This design was run with a modified .lib file in place of the original IHP SG13G2 PDK's. Gate delays, capacitances and power were changed (see the excerpt below), so these are not the results of the original IHP SG13G2. The PDK's .lef, .gds and wire RC files are unchanged.

`config.mk`:
```
export PLATFORM = ihp-sg13g2
export DESIGN_NAME = pipe_stage_reg_flat
export DESIGN_NICKNAME = d
export VERILOG_FILES = /design/src/rtl/pipe_stage_reg_if.sv /design/src/rtl/pipe_stage_reg.sv /design/src/flat_wrapper.sv
export SDC_FILE = /design/constraint.sdc
export NUM_CORES = 1
export LEC_CHECK = 0
export ABC_AREA = 1
export BUFFER_PORTS_ARGS = -buffer_cell sg13g2_buf_2
export CELL_PAD_IN_SITES_DETAIL_PLACEMENT = 1
export CELL_PAD_IN_SITES_GLOBAL_PLACEMENT = 2
export CORE_MARGIN = 24
export CORE_UTILIZATION = 35
export DETAILED_ROUTE_END_ITERATION = 6
export GPL_ROUTABILITY_DRIVEN = 1
export LIB_FILES = /design/modified/sg13g2_stdcell_typ_1p20V_25C.lib
export PLACE_DENSITY = 0.91
export SLEW_MARGIN = 20
export SYNTH_ARGS = -nofsm -noshare
export SYNTH_HDL_FRONTEND = slang
export SYNTH_SLANG_ARGS = --single-unit
```
`constraint.sdc`:
```
create_clock -name i_clk -period 0.87 [get_ports i_clk]
set_input_delay 0.087 -clock i_clk [delete_from_list [all_inputs] [get_ports i_clk]]
set_output_delay 0.087 -clock i_clk [all_outputs]
set_load 0.03 [all_outputs]
```
`src/rtl/pipe_stage_reg_if.sv`:
```
// Valid/ready stream boundary between two pipeline stages, with flush and occupancy.
// The stage register sits on the slave side; the upstream/downstream environment drives the master side.
interface pipe_stage_reg_if #(
    parameter int WIDTH = 32
);
    logic             i_flush;
    logic             i_valid;
    logic             o_ready;
    logic [WIDTH-1:0] i_data;
    logic             o_valid;
    logic             i_ready;
    logic [WIDTH-1:0] o_data;
    logic [1:0]       o_count;

    modport slave (
        input  i_flush, i_valid, i_data, i_ready,
        output o_ready, o_valid, o_data, o_count
    );

    modport master (
        output i_flush, i_valid, i_data, i_ready,
        input  o_ready, o_valid, o_data, o_count
    );
endinterface

```
`src/rtl/pipe_stage_reg.sv`:
```
// Elastic pipeline register: one main entry feeding o_data, plus an optional skid entry
// so that o_ready can come from a flop instead of the downstream i_ready.
module pipe_stage_reg #(
    parameter int               WIDTH       = 32,
    parameter logic [WIDTH-1:0] RESET_VALUE = '0,
    parameter int               SKID        = 1
) (
    input  logic               i_clk,
    input  logic               i_rst_n,
    pipe_stage_reg_if.slave    bus
);

    logic             main_vld_q, main_vld_d;
    logic             skid_vld_q, skid_vld_d;
    logic [WIDTH-1:0] main_q, main_d;
    logic [WIDTH-1:0] skid_q, skid_d;
    logic             ready;
    logic             push;
    logic             pop;

    // Ready is forced low during reset so nothing is accepted while the state is held clear.
    generate
        if (SKID != 0) begin : g_skid
            assign ready = i_rst_n & ~skid_vld_q;
        end else begin : g_noskid
            assign ready = i_rst_n & (~main_vld_q | bus.i_ready);
        end
    endgenerate

    assign push = bus.i_valid & ready;
    assign pop  = main_vld_q & bus.i_ready;

    always_comb begin
        main_vld_d = main_vld_q;
        skid_vld_d = skid_vld_q;
        main_d     = main_q;
        skid_d     = skid_q;
        if (bus.i_flush) begin
            main_vld_d = 1'b0;
            skid_vld_d = 1'b0;
            main_d     = RESET_VALUE;
            skid_d     = RESET_VALUE;
        end else if (push && pop) begin
            main_d = bus.i_data;
        end else if (push) begin
            if ((SKID != 0) && main_vld_q) begin
                skid_d     = bus.i_data;
                skid_vld_d = 1'b1;
            end else begin
                main_d     = bus.i_data;
                main_vld_d = 1'b1;
            end
        end else if (pop) begin
            // Drain keeps the last payload in main; only reset/flush reload RESET_VALUE.
            if (skid_vld_q) begin
                main_d     = skid_q;
                skid_vld_d = 1'b0;
            end else begin
                main_vld_d = 1'b0;
            end
        end
    end

    always_ff @(posedge i_clk or negedge i_rst_n) begin
        if (!i_rst_n) begin
            main_vld_q <= 1'b0;
            skid_vld_q <= 1'b0;
            main_q     <= RESET_VALUE;
            skid_q     <= RESET_VALUE;
        end else begin
            main_vld_q <= main_vld_d;
            skid_vld_q <= skid_vld_d;
            main_q     <= main_d;
            skid_q     <= skid_d;
        end
    end

    assign bus.o_ready = ready;
    assign bus.o_valid = main_vld_q;
    assign bus.o_data  = main_q;
    assign bus.o_count = {1'b0, main_vld_q} + {1'b0, skid_vld_q};

endmodule

```
`src/flat_wrapper.sv`:
```
// flat-port wrapper written by rule: the top's interface ports become plain ports
module pipe_stage_reg_flat 
#(
    parameter int               WIDTH       = 32,
    parameter logic [WIDTH-1:0] RESET_VALUE = '0,
    parameter int               SKID        = 1
)
  (i_clk, i_rst_n, bus_i_flush, bus_i_valid, bus_i_data, bus_i_ready, bus_o_ready, bus_o_valid, bus_o_data, bus_o_count);
  pipe_stage_reg_if #(.WIDTH(WIDTH)) bus_i ();
  input  logic i_clk;
  input  logic i_rst_n;
  input wire logic [$bits(bus_i.i_flush)-1:0] bus_i_flush;
  input wire logic [$bits(bus_i.i_valid)-1:0] bus_i_valid;
  input wire logic [$bits(bus_i.i_data)-1:0] bus_i_data;
  input wire logic [$bits(bus_i.i_ready)-1:0] bus_i_ready;
  output wire logic [$bits(bus_i.o_ready)-1:0] bus_o_ready;
  output wire logic [$bits(bus_i.o_valid)-1:0] bus_o_valid;
  output wire logic [$bits(bus_i.o_data)-1:0] bus_o_data;
  output wire logic [$bits(bus_i.o_count)-1:0] bus_o_count;
  assign bus_i.i_flush = bus_i_flush;
  assign bus_i.i_valid = bus_i_valid;
  assign bus_i.i_data = bus_i_data;
  assign bus_i.i_ready = bus_i_ready;
  assign bus_o_ready = bus_i.o_ready;
  assign bus_o_valid = bus_i.o_valid;
  assign bus_o_data = bus_i.o_data;
  assign bus_o_count = bus_i.o_count;
  pipe_stage_reg #(.WIDTH(WIDTH), .RESET_VALUE(RESET_VALUE), .SKID(SKID)) u_core (.i_clk(i_clk), .i_rst_n(i_rst_n), .bus(bus_i));
endmodule
```
`ihp-sg13g2_excerpts/config.mk`:
```
# From ihp-sg13g2/config.mk (excerpt)
# The design's config.mk overrides what is set with ?=.
export DONT_USE_CELLS += \
sg13g2_lgcp_1 \
sg13g2_sighold \
sg13g2_slgcp_1 \
sg13g2_dfrbp_2
export CORE_MARGIN ?= 17.5
export PLACE_DENSITY ?= 0.65
export MIN_ROUTING_LAYER    ?= Metal2
export MAX_ROUTING_LAYER    ?= Metal5
```
`ihp-sg13g2_excerpts/tech.lef`:
```
# From ihp-sg13g2/lef/sg13g2_tech.lef (excerpt)
LAYER Metal1
  TYPE ROUTING ;
  DIRECTION HORIZONTAL ;
  PITCH 0.42 ;
  WIDTH 0.16 ;
END Metal1
LAYER Metal2
  TYPE ROUTING ;
  DIRECTION VERTICAL ;
  PITCH 0.48 ;
  WIDTH 0.20 ;
END Metal2
LAYER Metal3
  TYPE ROUTING ;
  DIRECTION HORIZONTAL ;
  PITCH 0.42 ;
  WIDTH 0.20 ;
END Metal3
LAYER Metal4
  TYPE ROUTING ;
  DIRECTION VERTICAL ;
  PITCH 0.48 ;
  WIDTH 0.20 ;
END Metal4
LAYER Metal5
  TYPE ROUTING ;
  DIRECTION HORIZONTAL ;
  PITCH 0.42 ;
  WIDTH 0.20 ;
END Metal5
# From ihp-sg13g2/lef/sg13g2_stdcell.lef (excerpt)
SITE CoreSite
  CLASS CORE ;
  SIZE 0.48 BY 3.78 ;
END CoreSite
```
`ihp-sg13g2_excerpts/setRC.tcl`:
```
# From ihp-sg13g2/setRC.tcl (excerpt)
# Resistance in kohm and capacitance in pF, per um of wire. Final timing uses extracted values instead.
set_layer_rc -layer Metal2 -resistance 2.53519E-03 -capacitance 1.69121E-04
set_layer_rc -layer Metal3 -resistance 1.54329E-03 -capacitance 1.82832E-04
set_layer_rc -layer Metal4 -resistance 6.31424E-04 -capacitance 1.66454E-04
set_layer_rc -layer Metal5 -resistance 6.84051E-04 -capacitance 8.57431E-05
set_wire_rc -signal -resistance 2.07259E-03 -capacitance 1.73072E-04
set_wire_rc -clock -resistance 2.48603E-03 -capacitance 1.44812E-04
```
`ihp-sg13g2_excerpts/modified/cells.lib`:
```
/* modified .lib (not the original values) */
/* Excerpt of the modified library that the flow read. It holds, for a selection of cell families,
   the type with the most total area after synthesis of run 1. Some cells of the worst setup path
   after layout of run 1 are included. Delay tables are given for some arcs of that path, cut to the
   rows and columns near its slews and loads. Further tables are examples, with their first few
   index points only. Other cells, attributes and tables are omitted. */
/* /design/modified/sg13g2_stdcell_typ_1p20V_25C.lib (modified) */
library (sg13g2_stdcell_typ_1p20V_25C) {
  delay_model : table_lookup;
  capacitive_load_unit (1,pf);
  leakage_power_unit : "1pW";
  time_unit : "1ns";
  voltage_unit : "1V";
  nom_voltage : 1.2;
  power_lut_template (POWER_7x7ds1) {
    variable_1 : input_transition_time;
    variable_2 : total_output_net_capacitance;
  }
  lu_table_template (TIMING_DELAY_7x7ds1) {
    variable_1 : input_net_transition;
    variable_2 : total_output_net_capacitance;
  }
  power_lut_template (passive_POWER_7x1ds1) {
    variable_1 : input_transition_time;
  }
  cell (sg13g2_and2_1) {
    area : 9.072;
    cell_leakage_power : 181.645;
    pin (X) {
      direction : "output";
      function : "(A*B)";
      timing () {
        related_pin : "A";
        timing_sense : positive_unate;
        timing_type : combinational;
        cell_rise (TIMING_DELAY_7x7ds1) {
          index_1 ("0.0186, 0.0966");
          index_2 ("0.001, 0.0234");
          values ( \
            "0.0430934, 0.0878033", \
            "0.0640167, 0.109359" \
          );
        }
      }
    }
    pin (A) {
      direction : "input";
      capacitance : 0.00274596;
      rise_capacitance : 0.00274792;
      fall_capacitance : 0.002744;
    }
    pin (B) {
      direction : "input";
      capacitance : 0.00273901;
      rise_capacitance : 0.00279666;
      fall_capacitance : 0.00268136;
    }
  }
  cell (sg13g2_buf_1) {
    area : 7.2576;
    pin (X) {
      direction : "output";
      function : "A";
      timing () {
        related_pin : "A";
        timing_sense : positive_unate;
        timing_type : combinational;
        cell_rise (TIMING_DELAY_7x7ds1) {
          index_1 ("0.0186, 0.0966");
          index_2 ("0.001, 0.0234, 0.039");
          values ( \
            "0.0352876, 0.0818736, 0.112813", \
            "0.0589118, 0.105952, 0.136941" \
          );
        }
      }
    }
    pin (A) {
      direction : "input";
      capacitance : 0.0026708;
      rise_capacitance : 0.00270542;
      fall_capacitance : 0.00263618;
    }
  }
  cell (sg13g2_buf_4) {
    area : 14.5152;
    pin (X) {
      direction : "output";
      function : "A";
      timing () {
        related_pin : "A";
        timing_sense : positive_unate;
        timing_type : combinational;
        cell_fall (TIMING_DELAY_7x7ds1) {
          index_1 ("0.0186, 0.0966");
          index_2 ("0.001, 0.0936, 0.156");
          values ( \
            "0.0443357, 0.0899187, 0.115062", \
            "0.07089, 0.117189, 0.142444" \
          );
        }
      }
    }
    pin (A) {
      direction : "input";
      capacitance : 0.00436854;
      rise_capacitance : 0.00455386;
      fall_capacitance : 0.00418323;
    }
  }
  cell (sg13g2_buf_8) {
    area : 23.5872;
    cell_leakage_power : 554.152;
    pin (X) {
      direction : "output";
      function : "A";
    }
    pin (A) {
      direction : "input";
      capacitance : 0.0101076;
      rise_capacitance : 0.0102764;
      fall_capacitance : 0.00993881;
    }
  }
  cell (sg13g2_dfrbpq_1) {
    area : 48.9888;
    cell_leakage_power : 730.038;
    pin (Q) {
      direction : "output";
      function : "IQ";
      timing () {
        related_pin : "CLK";
        timing_sense : non_unate;
        timing_type : rising_edge;
        cell_rise (TIMING_DELAY_7x7ds1) {
          index_1 ("0.0186, 0.0966");
          index_2 ("0.001, 0.0234, 0.039, 0.0648");
          values ( \
            "0.135991, 0.192754, 0.230439, 0.292966", \
            "0.168678, 0.225941, 0.263727, 0.325942" \
          );
        }
      }
    }
    pin (CLK) {
      direction : "input";
      capacitance : 0.00393295;
      rise_capacitance : 0.00421648;
      fall_capacitance : 0.00360216;
      internal_power () {
        rise_power (passive_POWER_7x1ds1) {
          index_1 ("0.0186, 0.0966");
          values ( \
            "0.0109363, 0.0105539" \
          );
        }
      }
    }
    pin (D) {
      direction : "input";
      capacitance : 0.00201586;
      rise_capacitance : 0.00200153;
      fall_capacitance : 0.0020302;
    }
    pin (RESET_B) {
      direction : "input";
      capacitance : 0.00722306;
      rise_capacitance : 0.00723716;
      fall_capacitance : 0.0072113;
    }
    ff (IQ,IQN) {
      clear : "RESET_B'";
      clocked_on : "CLK";
      next_state : "D";
    }
  }
  cell (sg13g2_inv_1) {
    area : 5.4432;
    cell_leakage_power : 49.7725;
    pin (Y) {
      direction : "output";
      function : "!(A)";
    }
    pin (A) {
      direction : "input";
      capacitance : 0.00335492;
      rise_capacitance : 0.00341546;
      fall_capacitance : 0.00329438;
    }
  }
  cell (sg13g2_inv_8) {
    area : 18.144;
    pin (Y) {
      direction : "output";
      function : "!(A)";
      timing () {
        related_pin : "A";
        timing_sense : negative_unate;
        timing_type : combinational;
        cell_rise (TIMING_DELAY_7x7ds1) {
          index_1 ("0.0186, 0.0966, 0.174");
          index_2 ("0.001, 0.1872");
          values ( \
            "0.0143719, 0.0744726", \
            "0.0264436, 0.111773", \
            "0.0322109, 0.141383" \
          );
        }
      }
    }
    pin (A) {
      direction : "input";
      capacitance : 0.0262673;
      rise_capacitance : 0.026737;
      fall_capacitance : 0.0257977;
    }
  }
  cell (sg13g2_nand2_1) {
    area : 7.2576;
    cell_leakage_power : 125.931;
    pin (Y) {
      direction : "output";
      function : "!(A*B)";
      timing () {
        related_pin : "A";
        timing_sense : negative_unate;
        timing_type : combinational;
        cell_rise (TIMING_DELAY_7x7ds1) {
          index_1 ("0.0186, 0.0966");
          index_2 ("0.001, 0.0234");
          values ( \
            "0.0124949, 0.0477732", \
            "0.0240381, 0.0712321" \
          );
        }
        cell_fall (TIMING_DELAY_7x7ds1) {
          index_1 ("0.0186, 0.0966, 0.174");
          index_2 ("0.001, 0.0234");
          values ( \
            "0.0165821, 0.0682781", \
            "0.0291122, 0.0910795", \
            "0.036175, 0.110659" \
          );
        }
      }
      internal_power () {
        related_pin : "B";
        rise_power (POWER_7x7ds1) {
          index_1 ("0.0186, 0.0966, 0.174");
          index_2 ("0.001, 0.0234");
          values ( \
            "0.00159206, 0.00171248", \
            "0.00146756, 0.00160138", \
            "0.00156251, 0.00155105" \
          );
        }
      }
    }
    pin (A) {
      direction : "input";
      capacitance : 0.00363627;
      rise_capacitance : 0.00368883;
      fall_capacitance : 0.00358372;
    }
    pin (B) {
      direction : "input";
      capacitance : 0.00375243;
      rise_capacitance : 0.003901;
      fall_capacitance : 0.00360385;
    }
  }
  cell (sg13g2_nor2b_2) {
    area : 12.7008;
    cell_leakage_power : 225.602;
    pin (Y) {
      direction : "output";
      function : "!(A+!B_N)";
      timing () {
        related_pin : "A";
        timing_sense : negative_unate;
        timing_type : combinational;
        cell_rise (TIMING_DELAY_7x7ds1) {
          index_1 ("0.0186, 0.0966, 0.174");
          index_2 ("0.001, 0.0468, 0.078");
          values ( \
            "0.0218125, 0.118512, 0.182535", \
            "0.0364268, 0.143593, 0.207715", \
            "0.0438093, 0.167434, 0.232471" \
          );
        }
      }
    }
    pin (A) {
      direction : "input";
      capacitance : 0.00567165;
      rise_capacitance : 0.00582798;
      fall_capacitance : 0.00551533;
    }
    pin (B_N) {
      direction : "input";
      capacitance : 0.00268047;
      rise_capacitance : 0.00272502;
      fall_capacitance : 0.00263592;
    }
  }
  cell (sg13g2_o21ai_1) {
    area : 9.072;
    cell_leakage_power : 167.165;
    pin (Y) {
      direction : "output";
      function : "!((A1+A2)*B1)";
      timing () {
        related_pin : "A1";
        timing_sense : negative_unate;
        timing_type : combinational;
        cell_fall (TIMING_DELAY_7x7ds1) {
          index_1 ("0.0186, 0.0966");
          index_2 ("0.001, 0.0234, 0.039");
          values ( \
            "0.0250251, 0.0763474, 0.111292", \
            "0.0395346, 0.0953397, 0.130537" \
          );
        }
      }
      internal_power () {
        related_pin : "B1";
        rise_power (POWER_7x7ds1) {
          index_1 ("0.0186, 0.0966");
          index_2 ("0.001, 0.0234, 0.039");
          values ( \
            "0.00119104, 0.00155222, 0.00154686", \
            "0.00108318, 0.00138622, 0.00141363" \
          );
        }
      }
    }
    pin (A1) {
      direction : "input";
      capacitance : 0.00340527;
      rise_capacitance : 0.00349882;
      fall_capacitance : 0.00331171;
    }
    pin (A2) {
      direction : "input";
      capacitance : 0.00337401;
      rise_capacitance : 0.00356282;
      fall_capacitance : 0.0031852;
    }
    pin (B1) {
      direction : "input";
      capacitance : 0.00324173;
      rise_capacitance : 0.00333262;
      fall_capacitance : 0.00315084;
    }
  }
}
```
Results with the modified .lib:
## Yosys cells after proc, flatten, opt, wreduce, memory -nomap -nowiden

Cells that the tools add are included.

| storage, ports and cells | value |
|---|---|
| input bits | 37 |
| register bits | 66 |
| output and inout bits | 36 |

| cells by class | value |
|---|---|
| equal/unequal tests | 4 |
| bitwise gates (word level) | 4 |
| mux-type cells | 20 |
| $add $sub $neg | 1 |
| reduce and logical (&&, ||, !) cells | 10 |

Operator list:

| cell | number |
|---|---|
| 32-bit two-way mux | 10 |
| 3-bit AND reduction | 4 |
| 1-bit two-way mux | 10 |
| 4-bit nonzero test | 2 |
| 4-bit inequality test (second input constant) | 1 |
| 2-bit nonzero test | 2 |
| 1-bit AND | 3 |
| 3-bit by 2-bit inequality test with 1-bit output (second input constant) | 1 |
| 3-bit inequality test (second input constant) | 1 |
| 3-bit nonzero test | 1 |
| 1-bit by 1-bit adder with 2-bit output | 1 |
| 2-bit inequality test (second input constant) | 1 |
| 1-bit logical AND | 1 |
| 1-bit NOT | 1 |

## Logic depth before layout (Yosys ltp)

Gate-level depths: netlist of run 1.

| logic depth | value |
|---|---|
| word-level depth | 6 |
| gate-level depth with buffers | 8 |
| mapped depth without buffers | 7 |

## Worst setup path before layout of run 1

Ideal clock, no wire load.

| path | value |
|---|---|
| path kind | register to register |
| start | register u_core.main_vld_q, in the netlist u_core.bus.o_valid |
| end | register u_core.main_q[0], in the netlist u_core.bus.o_data[0] |
| stages on the path, launching flop included | 8 |
| buffers on the path | 2 |
| arrival | 587 ps |
| data required time | 771 ps |
| setup slack | 185 ps |
| library setup time | 99 ps |
| path through | dfrbpq_1 > nand2_1 > nand2_1 > o21ai_1 > buf_4 > buf_4 > nand2_1 > nand2_1 |

| on the way | value |
|---|---|
| longest elaborated chain between the ends | 4 |
| elaborated cells on any way between the ends | 8 |
| classes of those cells | eq/ne: 1; mux: 2; bitwise: 1; reduce/logical: 4 |

RTL lines:

| element | RTL line | RTL |
|---|---|---|
| start, declared | pipe_stage_reg.sv:13 | `logic main_vld_q, main_vld_d;` |
| start signal, assigned | pipe_stage_reg.sv:71 | `main_vld_q <= main_vld_d;` |
| 1-bit AND | pipe_stage_reg.sv:31 | `assign pop = main_vld_q & bus.i_ready;` |
| 1-bit logical AND | pipe_stage_reg.sv:43 | `end else if (push && pop) begin` |
| 4-bit inequality test (no line), or another cell as far along | -- |  |
| 3-bit AND reduction (no line) or 32-bit two-way mux (tied branches) | -- |  |
| end signal, assigned | pipe_stage_reg.sv:73 | `main_q <= main_d;` |
| end, declared | pipe_stage_reg.sv:15 | `logic [WIDTH-1:0] main_q, main_d;` |

Parallel ways exist; a longest one is shown, timed or not.
A chain may end at the register's enable or synchronous reset.

## Final worst setup path of run 1

| path | value |
|---|---|
| start | register u_core.main_vld_q, in the netlist u_core.bus.o_valid |
| end | register u_core.main_q[24], in the netlist u_core.bus.o_data[24] |

Same word-level chain as after synthesis.

## Cells and area after synthesis of run 1, for the excerpt's cell types

Instances and area:

| cell type | number | area of all instances (um2) |
|---|---|---|
| dfrbpq_1 | 66 | 3233.3 |
| nand2_1 | 171 | 1241.0 |
| o21ai_1 | 66 | 598.8 |
| inv_1 | 37 | 201.4 |
| buf_8 | 7 | 165.1 |
| buf_4 | 4 | 58.1 |
| buf_1 | 4 | 29.0 |
| inv_8 | 1 | 18.1 |
| nor2b_2 | 1 | 12.7 |
| and2_1 | 1 | 9.1 |
| other types (9) | 18 | 166.9 |
| total | 376 | 5733.5 |

## Slew, load and delay along the final worst setup path of run 1

With extracted wires. A load is pins plus wire; the timer also models wire resistance, so a delay can differ from the table's value at that load.

| start of the path | value |
|---|---|
| path kind | register to register |
| clock arrival at the launching flip-flop | 0.2471 ns |

Arc by arc:

| cell type | pins | transitions | wire delay to the input (ns) | input slew (ns) | fanout | output load (pF) | cell delay (ns) |
|---|---|---|---|---|---|---|---|
| dfrbpq_1 | CLK->Q | rise->rise | 0.0000 | 0.0257 | 7 | 0.0362 | 0.2264 |
| nand2_1 | A->Y | rise->fall | 0.0006 | 0.1324 | 4 | 0.0204 | 0.0910 |
| nand2_1 | A->Y | fall->rise | 0.0002 | 0.0794 | 2 | 0.0106 | 0.0404 |
| o21ai_1 | A1->Y | rise->fall | 0.0001 | 0.0337 | 1 | 0.0070 | 0.0419 |
| buf_4 | A->X | fall->fall | 0.0001 | 0.0322 | 8 | 0.0676 | 0.0806 |
| inv_8 | A->Y | fall->rise | 0.0015 | 0.0470 | 8 | 0.0352 | 0.0313 |
| buf_1 | A->X | rise->rise | 0.0005 | 0.0257 | 8 | 0.0382 | 0.1131 |
| nand2_1 | A->Y | rise->fall | 0.0005 | 0.1143 | 1 | 0.0063 | 0.0460 |
| nand2_1 | A->Y | fall->rise | 0.0001 | 0.0339 | 1 | 0.0039 | 0.0196 |

| end of the path | value |
|---|---|
| arrival | 0.9411 ns |
| data required time | 1.0190 ns |
| setup slack | 0.0779 ns |

Results with the modified .lib:
==> impl_metrics.ini, run 1 <==
[die]
start_util_pct = 36.0
die_x_microns = 176
ios = 73
die-height_microns = 176
rows = 33
tap-cell-count = 0
die-area_sq_um = 31000
coreArea_sq_um = 15900

[clock_tree]
cts_setup_buffers = 0
cts_made_buffers = 17
clk_path_buf_depth = 2
clock-sinks = 66
clockRootBuffer = buf_4
clk_latency_ps = 250
cts_tree = built
path_clk_slew_ps = 30
cts-htree-levels = 4

[worst_setup_path]
cpPeakStageDelay_ps = 230
start_kind = flip-flop
slowest_stage = dfrbpq_1
end_kind = flip-flop
cpLargestDelayFamily = flip-flops
cp.arrival_ps = 940
cp_cell_sequence = nand2_1 -> nand2_1 -> o21ai_1 -> buf_4 -> inv_8 -> buf_1 -> nand2_1 -> nand2_1
worstSetupPathType = reg -> reg
cp_max_fo = 8
cp.buffers_inverters = 3
crit_top_cell = nand2_1
crit_required_ps = 1020

[power]
seqPwrFrac_pct = 50.5
switching_share_pct = 19.3
p_leak_uw = 0.604
switching_power_uw = 1630
internal_power_uw = 6820
combPwrFrac_pct = 9.1
cellPowerDensity_nw_per_um2 = 1120
clkPwrFrac_pct = 40.4
vdd_drop_max_mv = 15.3

[drt]
dr.pass1.iters = 4
ant_nets = 0
wl_metal3_microns = 6050
routedWlPerCell_microns = 25.6
viasPerCell = 5.43
num_vias = 2901
drc = 0
wl_metal2_microns = 7540
wl_microns = 13700
wl_metal4_microns = 84
drt_iter0_drc = 174

[global_routing]
grt_pass1_vias = 3181
grt_util_metal2_pct = 15.7
grtUsagemetal3_pct = 9.81
grt_pass1_wl_microns = 21400
top_usage_layer = Metal2
grt_start_max_net_pins = 17
grtUsagemetal4_pct = 0
overflow = 0
grt_use_total_pct = 6.22
antenna_found_initial = 0

[placement]
dp_hpwl_microns = 10300
io_buffers = 72
place_congestion = 0.497

[timing]
rsz0062_at_grt = false
tns_ps = 0
slew_violations = 0
drv_fanout = 1
timing.final.crit_share_pct = 91.0
hold_slack_ps = 36.7
tightest_slew_ps = 226
fin_worst_skew_ps = 3.95
slew_headroom_pct = 91.0
fmax_mhz = 1260
hold_viol_final = 0
finalCriticalPeriod_ps = 792
setup-violations-final = 0

[flow_run]
cap_violations = 0

[logic_synthesis]
synth_cell_types = 19
synth_area_leaders = dfrbpq_1, nand2_1, o21ai_1, inv_1, buf_8
syn_nets = 413
yosys_warnings = 1
syn_area_per_cell_sq_um = 15.2
syn_area_sq_um = 5730
yosysTopAreaCell = dfrbpq_1
synth_seq_cells = 66
netlist_instances = 376
yosysTopAreaCellShare_pct = 56.4
ys_seq_area_share_pct = 56.4

[cells_and_area]
nets = 559
final_layout_size_suffix_gt1_share_pct = 21.5
diodes = 0
area_delta_synth_final_pct = 32.0

[worst_hold_path]
hp-class = in -> reg

[outcome]
outcome = finished, violations left
violations = max-fanout violations
==> final timing paths <==
path                                    startpoint                    end  slack, ps  cells past startpoint
worst max-delay path            u_core.bus.o_valid  u_core.bus.o_data[24]         80                      8
worst min-delay path                   bus_i_ready     u_core.bus.o_valid         40                      4
worst min register to register   u_core.skid_q[10]      u_core.skid_q[10]        220                      2
min in group asynchronous                  i_rst_n   u_core.bus.o_data[7]        130                      2
max in group asynchronous                  i_rst_n  u_core.bus.o_data[17]        420                      3
worst max register to register  u_core.bus.o_valid  u_core.bus.o_data[24]         80                      8
==> Yosys cell counts <==
| master | n |
|---|---|
| and2_1 | 1 |
| buf_2 | 6 |
| buf_1 | 4 |
| dfrbpq_1 | 66 |
| nor2_1 | 1 |
| buf_4 | 4 |
| nand4_1 | 1 |
| nand2b_1 | 3 |
| buf_8 | 7 |
| nand2_2 | 1 |
| nand2_1 | 171 |
| inv_1 | 37 |
| nor2b_1 | 1 |
| nand3_1 | 3 |
| inv_8 | 1 |
| nand3b_1 | 1 |
| o21ai_1 | 66 |
| nor2b_2 | 1 |
| inv_2 | 1 |
==> registers in the layout, summed over array words and instances (netlist names) <==
register / cells
u_core.bus.o_data: 32
u_core.bus.o_valid: 1
u_core.skid_q: 32
u_core.skid_vld_q: 1
==> cells by family after synthesis <==
group / Yosys count / synth area share [%]
simple gates: 184 / 23.9
compound gates: 66 / 10.4
flops: 66 / 56.4
buf+inv: 60 / 9.30
==> tightest hold or removal path: cells and delay by family <==
family                 cells  cell delay (ps)
and+or+nand+nor            3              120
buffers and inverters      1               40
==> stage by stage <==
| stage | std cells | cell area, sq um | utilization (%) | power (uW) | setup slack (ps) |
|---|---|---|---|---|---|
| after global routing | 534 | 7570 | 47.5 | 8720 | 6.61 |
| after CTS | 534 | 7560 | 47.5 | 8520 | 47.3 |
| after global placement | 471 | 6450 | 40.5 | 4960 | 116 |
| final | 534 | 7570 | 47.5 | 8460 | 77.9 |
| after detailed placement | 471 | 6450 | 40.5 | 4970 | 72.9 |
| after floorplan | 376 | 5730 | - | 4690 | 185 |
==> power groups by stage <==
stage	combinational, uW	clock (uW)	sequential [uW]
4_1_cts	778	3470	4270
3_5_place_dp	673	0	4300
6_report	768	3420	4270
3_3_place_gp	660	0	4300
5_1_grt	842	3600	4280
2_1_floorplan	308	0	4380
==> routing by layer <==
metal	up-vias	share of wire, %
Metal5	-	0
Metal4	0	0.61
Metal3	24	44
Metal2	1359	55
Metal1	1518	-
==> timing repair <==
item,4_1_cts,5_1_grt
resized for setup,0,1
endpoints found under the hold margin,47,0
setup endpoints to repair,0,1
hold buffers,32,0
==> cell type report <==
cell class | count | area [sq um]
sequential | 66 | 3230
clock buffer | 31 | 595
multi-input combinational | 250 | 1970
fill | 1111 | 8360
timing repair buffer | 148 | 1540
inverter | 39 | 229
==> cell usage in the layout (no fill, tap or decap) <==
cell	synthesis	routed
nor2b_2	1	1
inv_8	1	1
inv_2	1	2
buf_2	6	76
nand3_1	3	3
nand4_1	1	1
dfrbpq_1	66	66
nand2_1	171	171
nor2b_1	1	1
dlygate4sd3_1	0	32
inv_1	37	36
o21ai_1	66	66
nand2b_1	3	3
nand3b_1	1	1
nand2_2	1	1
buf_1	4	37
buf_8	7	18
nor2_1	1	1
buf_4	4	16
and2_1	1	1
No activity file was read; power rests on OpenSTA's default activity.
==> run 2: changes to the inputs <==
- PLACE_DENSITY: 0.91 -> 0.78
Results with the modified .lib:
==> run 2 against run 1 <==
  * The flow still finishes with violations (max-fanout violations)
  * Highest routed layer unchanged
  * Global-route usage decreased by 0.15 points
  * Register-to-register slack got worse by 20 ps
  * First-iteration DRC count down 37%
  * Sequential power barely moved
  * Cell count rose by 1.7%
  * Largest cell class unchanged
  * Largest power group unchanged
  * Via count is 1.8% lower
  * Clock power barely moved
==> impl_metrics.ini, run 2 (same netlist as run 1, synthesis figures left out) <==
[die]
die-height_microns = 176
die-area_sq_um = 31000
coreArea_sq_um = 15900
ios = 73
die_x_microns = 176
start_util_pct = 36.0
rows = 33
tap-cell-count = 0

[placement]
dp_hpwl_microns = 10200
dpl_cell_area_sq_um = 6510
place_congestion = 0.494
io_buffers = 72

[drt]
wl_metal2_microns = 7120
drt_iter0_drc = 110
routedWlPerCell_microns = 24.5
num_vias = 2849
drc = 0
ant_nets = 0
wl_microns = 13300
dr.pass1.iters = 4
wl_metal4_microns = 250
viasPerCell = 5.25
wl_metal3_microns = 5910

[power]
vdd_drop_max_mv = 12.3
switching_power_uw = 1620
combPwrFrac_pct = 9.3
switching_share_pct = 19.2
seqPwrFrac_pct = 50.4
internal_power_uw = 6840
cellPowerDensity_nw_per_um2 = 1110
p_leak_uw = 0.597
clkPwrFrac_pct = 40.3
p_total_uw = 8460

[clock_tree]
cts-htree-levels = 4
clk_latency_ps = 240
cts_made_buffers = 17
cts_tree = built
clockRootBuffer = buf_4
path_clk_slew_ps = 20
clk_path_buf_depth = 2
clock-sinks = 66

[timing]
tns_ps = 0
fmax_mhz = 1230
slew_headroom_pct = 90.9
tightest_slew_ps = 229
rsz0062_at_grt = false
finalCriticalPeriod_ps = 813
timing.final.crit_share_pct = 93.4
setup-violations-final = 0
fin_worst_skew_ps = 1.85
hold_slack_ps = 75.6
slew_violations = 0
hold_viol_final = 0
drv_fanout = 1

[global_routing]
grt_pass1_vias = 3130
grt_start_max_net_pins = 17
antenna_found_initial = 0
overflow = 0
grt_pass1_wl_microns = 20900
grt_use_total_pct = 6.08

[cells_and_area]
area_delta_synth_final_pct = 33.3
final_layout_size_suffix_gt1_share_pct = 21.7
final_cell_mix = nand2_1, buf_2, o21ai_1, dfrbpq_1, buf_1
diodes = 0
final_cell_area_sq_um = 7640
nets = 568
final_common_cell = nand2_1

[worst_setup_path]
cp.arrival_ps = 960
crit_required_ps = 1010
start_kind = flip-flop
end_kind = flip-flop
cpLargestDelayFamily = buffers and inverters
cp_cell_sequence = nand3b_1 -> buf_1 -> nand3_1 -> o21ai_1 -> buf_4 -> buf_4 -> nand2_1 -> nand2_1
cpPeakStageDelay_ps = 160
cp.buffers_inverters = 3
slowest_stage = dfrbpq_1
worstSetupPathType = reg -> reg
cp_max_fo = 8

[flow_run]
cap_violations = 0

[outcome]
outcome = finished, violations left
violations = max-fanout violations

[worst_hold_path]
hp-class = in -> async
==> run 2: changes by cell type in the layout (fill, tap and decap cells not counted) <==
cell,change
buf_1,+5
buf_8,-1
buf_2,+1
inv_2,-1
inv_1,+1
buf_4,+4
==> run 2: worst register-to-register path, delay by kind of cell, from the launching register on <==
| kind | cells | stage delay (ps) |
|---|---|---|
| DFF | 1 | 160 |
| AOI/OAI and AO/OA | 1 | 90 |
| and+or+nand+nor | 4 | 170 |
| buffers and inverters | 3 | 290 |
==> run 2: layer usage <==
layer / global-route usage (%) / vias to the layer above / share of wire [%]
Metal1: - / 1538 / -
Metal2: 15.4 / 1290 / 54
Metal3: 9.42 / 21 / 45
Metal4: 0.145 / 0 / 1.9
Metal5: 0 / - / 0
==> run 2: timing repair <==
action	4_1_cts	5_1_grt
hold buffers	32	0
setup endpoints to repair	0	4
gates resized for setup	0	1
endpoints found under the hold margin	39	0
setup buffers	0	2
==> run 2: final timing paths <==
check	startpoint	end	slack (ps)	cells past startpoint
worst max-delay path	u_core.skid_vld_q	u_core.bus.o_data[26]	60	8
worst min-delay path	i_rst_n	u_core.bus.o_data[3]	80	2
worst max register to register	u_core.skid_vld_q	u_core.bus.o_data[26]	60	8
worst min register to register	u_core.skid_q[6]	u_core.skid_q[6]	220	2
max in group asynchronous	i_rst_n	u_core.skid_q[18]	350	4
min in group i_clk	bus_i_ready	u_core.bus.o_valid	80	5
==> run 2: cell type report <==
type | count | area [sq um]
clock buffer | 31 | 595
fill | 1124 | 8280
inverter | 39 | 227
multi-input combinational | 250 | 1970
sequential | 66 | 3230
timing repair buffer | 157 | 1620
==> run 2: power groups by stage <==
stage | clock [uW] | sequential, uW | combinational, uW
after floorplan | 0 | 4380 | 308
after global placement | 0 | 4300 | 680
after detailed placement | 0 | 4300 | 691
after CTS | 3450 | 4270 | 795
after global routing | 3600 | 4280 | 863
final | 3410 | 4270 | 783
==> run 2: per-stage QoR <==
step | util (%) | worst slack, ps | std cells
final | 48.0 | 57.3 | 543
after global routing | 48.0 | 4.59 | 543
after CTS | 47.9 | 45.8 | 541
after detailed placement | 40.9 | 56.4 | 478
after global placement | 40.9 | 84.5 | 478
after floorplan | - | 185 | 376
==> run 3: changes to the inputs <==
- CORE_MARGIN: 24 -> default
Results with the modified .lib:
==> run 3 against run 2 <==
  * Count of clock-buffer cells in the layout unchanged
  * Sequential power about the same
  * Cell count down 0.37%
  * Largest cell class unchanged
  * Total power grew 0.80%
  * The run still ends with max-fanout violations unresolved
  * Design area is 0.31% higher
  * Clock skew rose by 3.0 ps
  * Via count is 1.1% higher
  * Critical path depth is 3 lower
  * Sequential cell count stayed put
  * First-iteration DRC count grew 18%
  * Non-clock buffer count decreased by 2
  * Register-to-register slack better by 30 ps
==> impl_metrics.ini, run 3 (same netlist as run 1, synthesis figures left out) <==
[outcome]
outcome = finished, violations left
violations = max-fanout violations

[global_routing]
overflow = 0
grt_use_total_pct = 7.17
antenna_found_initial = 0
grt_start_max_net_pins = 17
grt_pass1_vias = 3168
grt_pass1_wl_microns = 21300

[die]
tap-cell-count = 0
ios = 73
die-area_sq_um = 26600
rows = 33
start_util_pct = 36.0
coreArea_sq_um = 15900
die-height_microns = 163
die_x_microns = 163

[cells_and_area]
final_cell_mix = nand2_1, buf_2, o21ai_1, dfrbpq_1, inv_1
final_layout_size_suffix_gt1_share_pct = 22.6
diodes = 0
fin_util_pct = 48.1
seq_area_sq_um = 3230
area_delta_synth_final_pct = 33.7
nets = 566
final_cell_area_sq_um = 7670
final_cells = 541
fillers = 1139
final_common_cell = nand2_1
multi_input_area_sq_um = 1970

[worst_setup_path]
cpPeakStageDelay_ps = 150
crit_cells = 5
cp_max_fo = 4
start_kind = flip-flop
cp_cell_sequence = buf_1 -> inv_1 -> nand2b_1 -> and2_1 -> buf_2
r2r_end = u_core.bus.o_data[11]
r2r_cells = 9
worstSetupEndpoint = bus_o_count[0]
r2r_setup_slack_ps = 90
r2r_start = u_core.skid_vld_q
worstSetupPathType = reg -> out
crit_required_ps = 780
cp.buffers_inverters = 3
end_kind = primary output
cpLargestDelayFamily = buffers and inverters
slowest_stage = dfrbpq_1
critPathLaunch = u_core.skid_vld_q
cp.arrival_ps = 690

[power]
cellPowerDensity_nw_per_um2 = 1110
seqPwrFrac_pct = 50.1
clkPwrFrac_pct = 40.4
p_leak_uw = 0.597
vdd_drop_max_mv = 29.3
switching_power_uw = 1670
internal_power_uw = 6860
switching_share_pct = 19.6
combPwrFrac_pct = 9.5

[timing]
slew_violations = 0
tightest_slew_ps = 224
drv_fanout = 1
tns_ps = 0
rsz0062_at_grt = false
fmax_mhz = 1290
setup-violations-final = 0
hold_viol_final = 0
slew_headroom_pct = 91.1
finalCriticalPeriod_ps = 778
fin_worst_skew_ps = 4.89
timing.final.crit_share_pct = 89.4
worst_slack_ps = 92.0

[placement]
place_congestion = 0.493
place_ws_ps = 60.2
io_buffers = 72
dp_hpwl_microns = 9840
placedCellCount = 477
dpl_cell_area_sq_um = 6530

[drt]
routedWlPerCell_microns = 24.6
drc = 0
drt_iter0_drc = 130
ant_nets = 0
viasPerCell = 5.32
wl_microns = 13300
dr.pass1.iters = 4
num_vias = 2880

[clock_tree]
clk_latency_ps = 240
cts-htree-levels = 4
path_clk_slew_ps = 20
cts_made_buffers = 17
clockRootBuffer = buf_4
cts_tree = built
clock-sinks = 66
clk_path_buf_depth = 2

[worst_hold_path]
hp-class = in -> reg

[flow_run]
cap_violations = 0
[run 3: cell count changes in the layout (fill, tap and decap cells not counted), sizes merged]
cell,previous run,this run
buf,156,154
[run 3: routing by layer]
layer | wire length, microns | track usage (%) | vias up | share of wire (%)
Metal1 | - | - | 1536 | -
Metal2 | 7610 | 19.0 | 1316 | 57
Metal3 | 5570 | 10.6 | 26 | 42
Metal4 | 147 | 0 | 2 | 1.1
Metal5 | 1 | 0 | - | 0.0075
[run 3: tightest hold or removal path, cell delays in order]
cell	delay, ps
buf_2	40
nand2_1	40
buf_1	70
nand4_1	30
nand2_1	20
[run 3: area by class of cell]
cell class	instances	share of cell area, %
Multi-Input combinational cell	250	25.7
Inverter	39	2.96
Timing Repair Buffer	155	21.5
Clock buffer	31	7.76
Sequential cell	66	42.2
[run 3: per-stage QoR]
step | power (uW) | hold WS, ps
after global routing | 8800 | 67.1
after CTS | 8580 | 67.2
after detailed placement | 5000 | 212
after floorplan | 4690 | 162
after global placement | 4990 | 212
final | 8530 | 70.5
[run 3: how the worst min path moves through the flow]
stage	startpoint	end	slack, ps	cells past startpoint
global route	bus_i_ready	u_core.bus.o_valid	70	5
floorplan	bus_i_data[30]	u_core.skid_q[30]	160	2
CTS	bus_i_ready	u_core.bus.o_valid	70	5
global placement	bus_i_data[6]	u_core.skid_q[6]	210	3
detailed placement	bus_i_data[6]	u_core.skid_q[6]	210	3
finish	bus_i_ready	u_core.bus.o_valid	70	5
[run 3: what timing repair did]
item                                    4_1_cts  5_1_grt
setup buffers                                 0        1
endpoints found under the setup margin        0       17
endpoints found under the hold margin        49        0
resized for setup                             0        0
hold buffers                                 32        0
[run 3: power by group through the flow]
stage | Clock (uW) | Sequential, uW | Combinational [uW]
after floorplan | 0 | 4380 | 308
after global placement | 0 | 4300 | 694
after detailed placement | 0 | 4300 | 703
after CTS | 3500 | 4270 | 806
after global routing | 3640 | 4280 | 883
final | 3450 | 4270 | 809
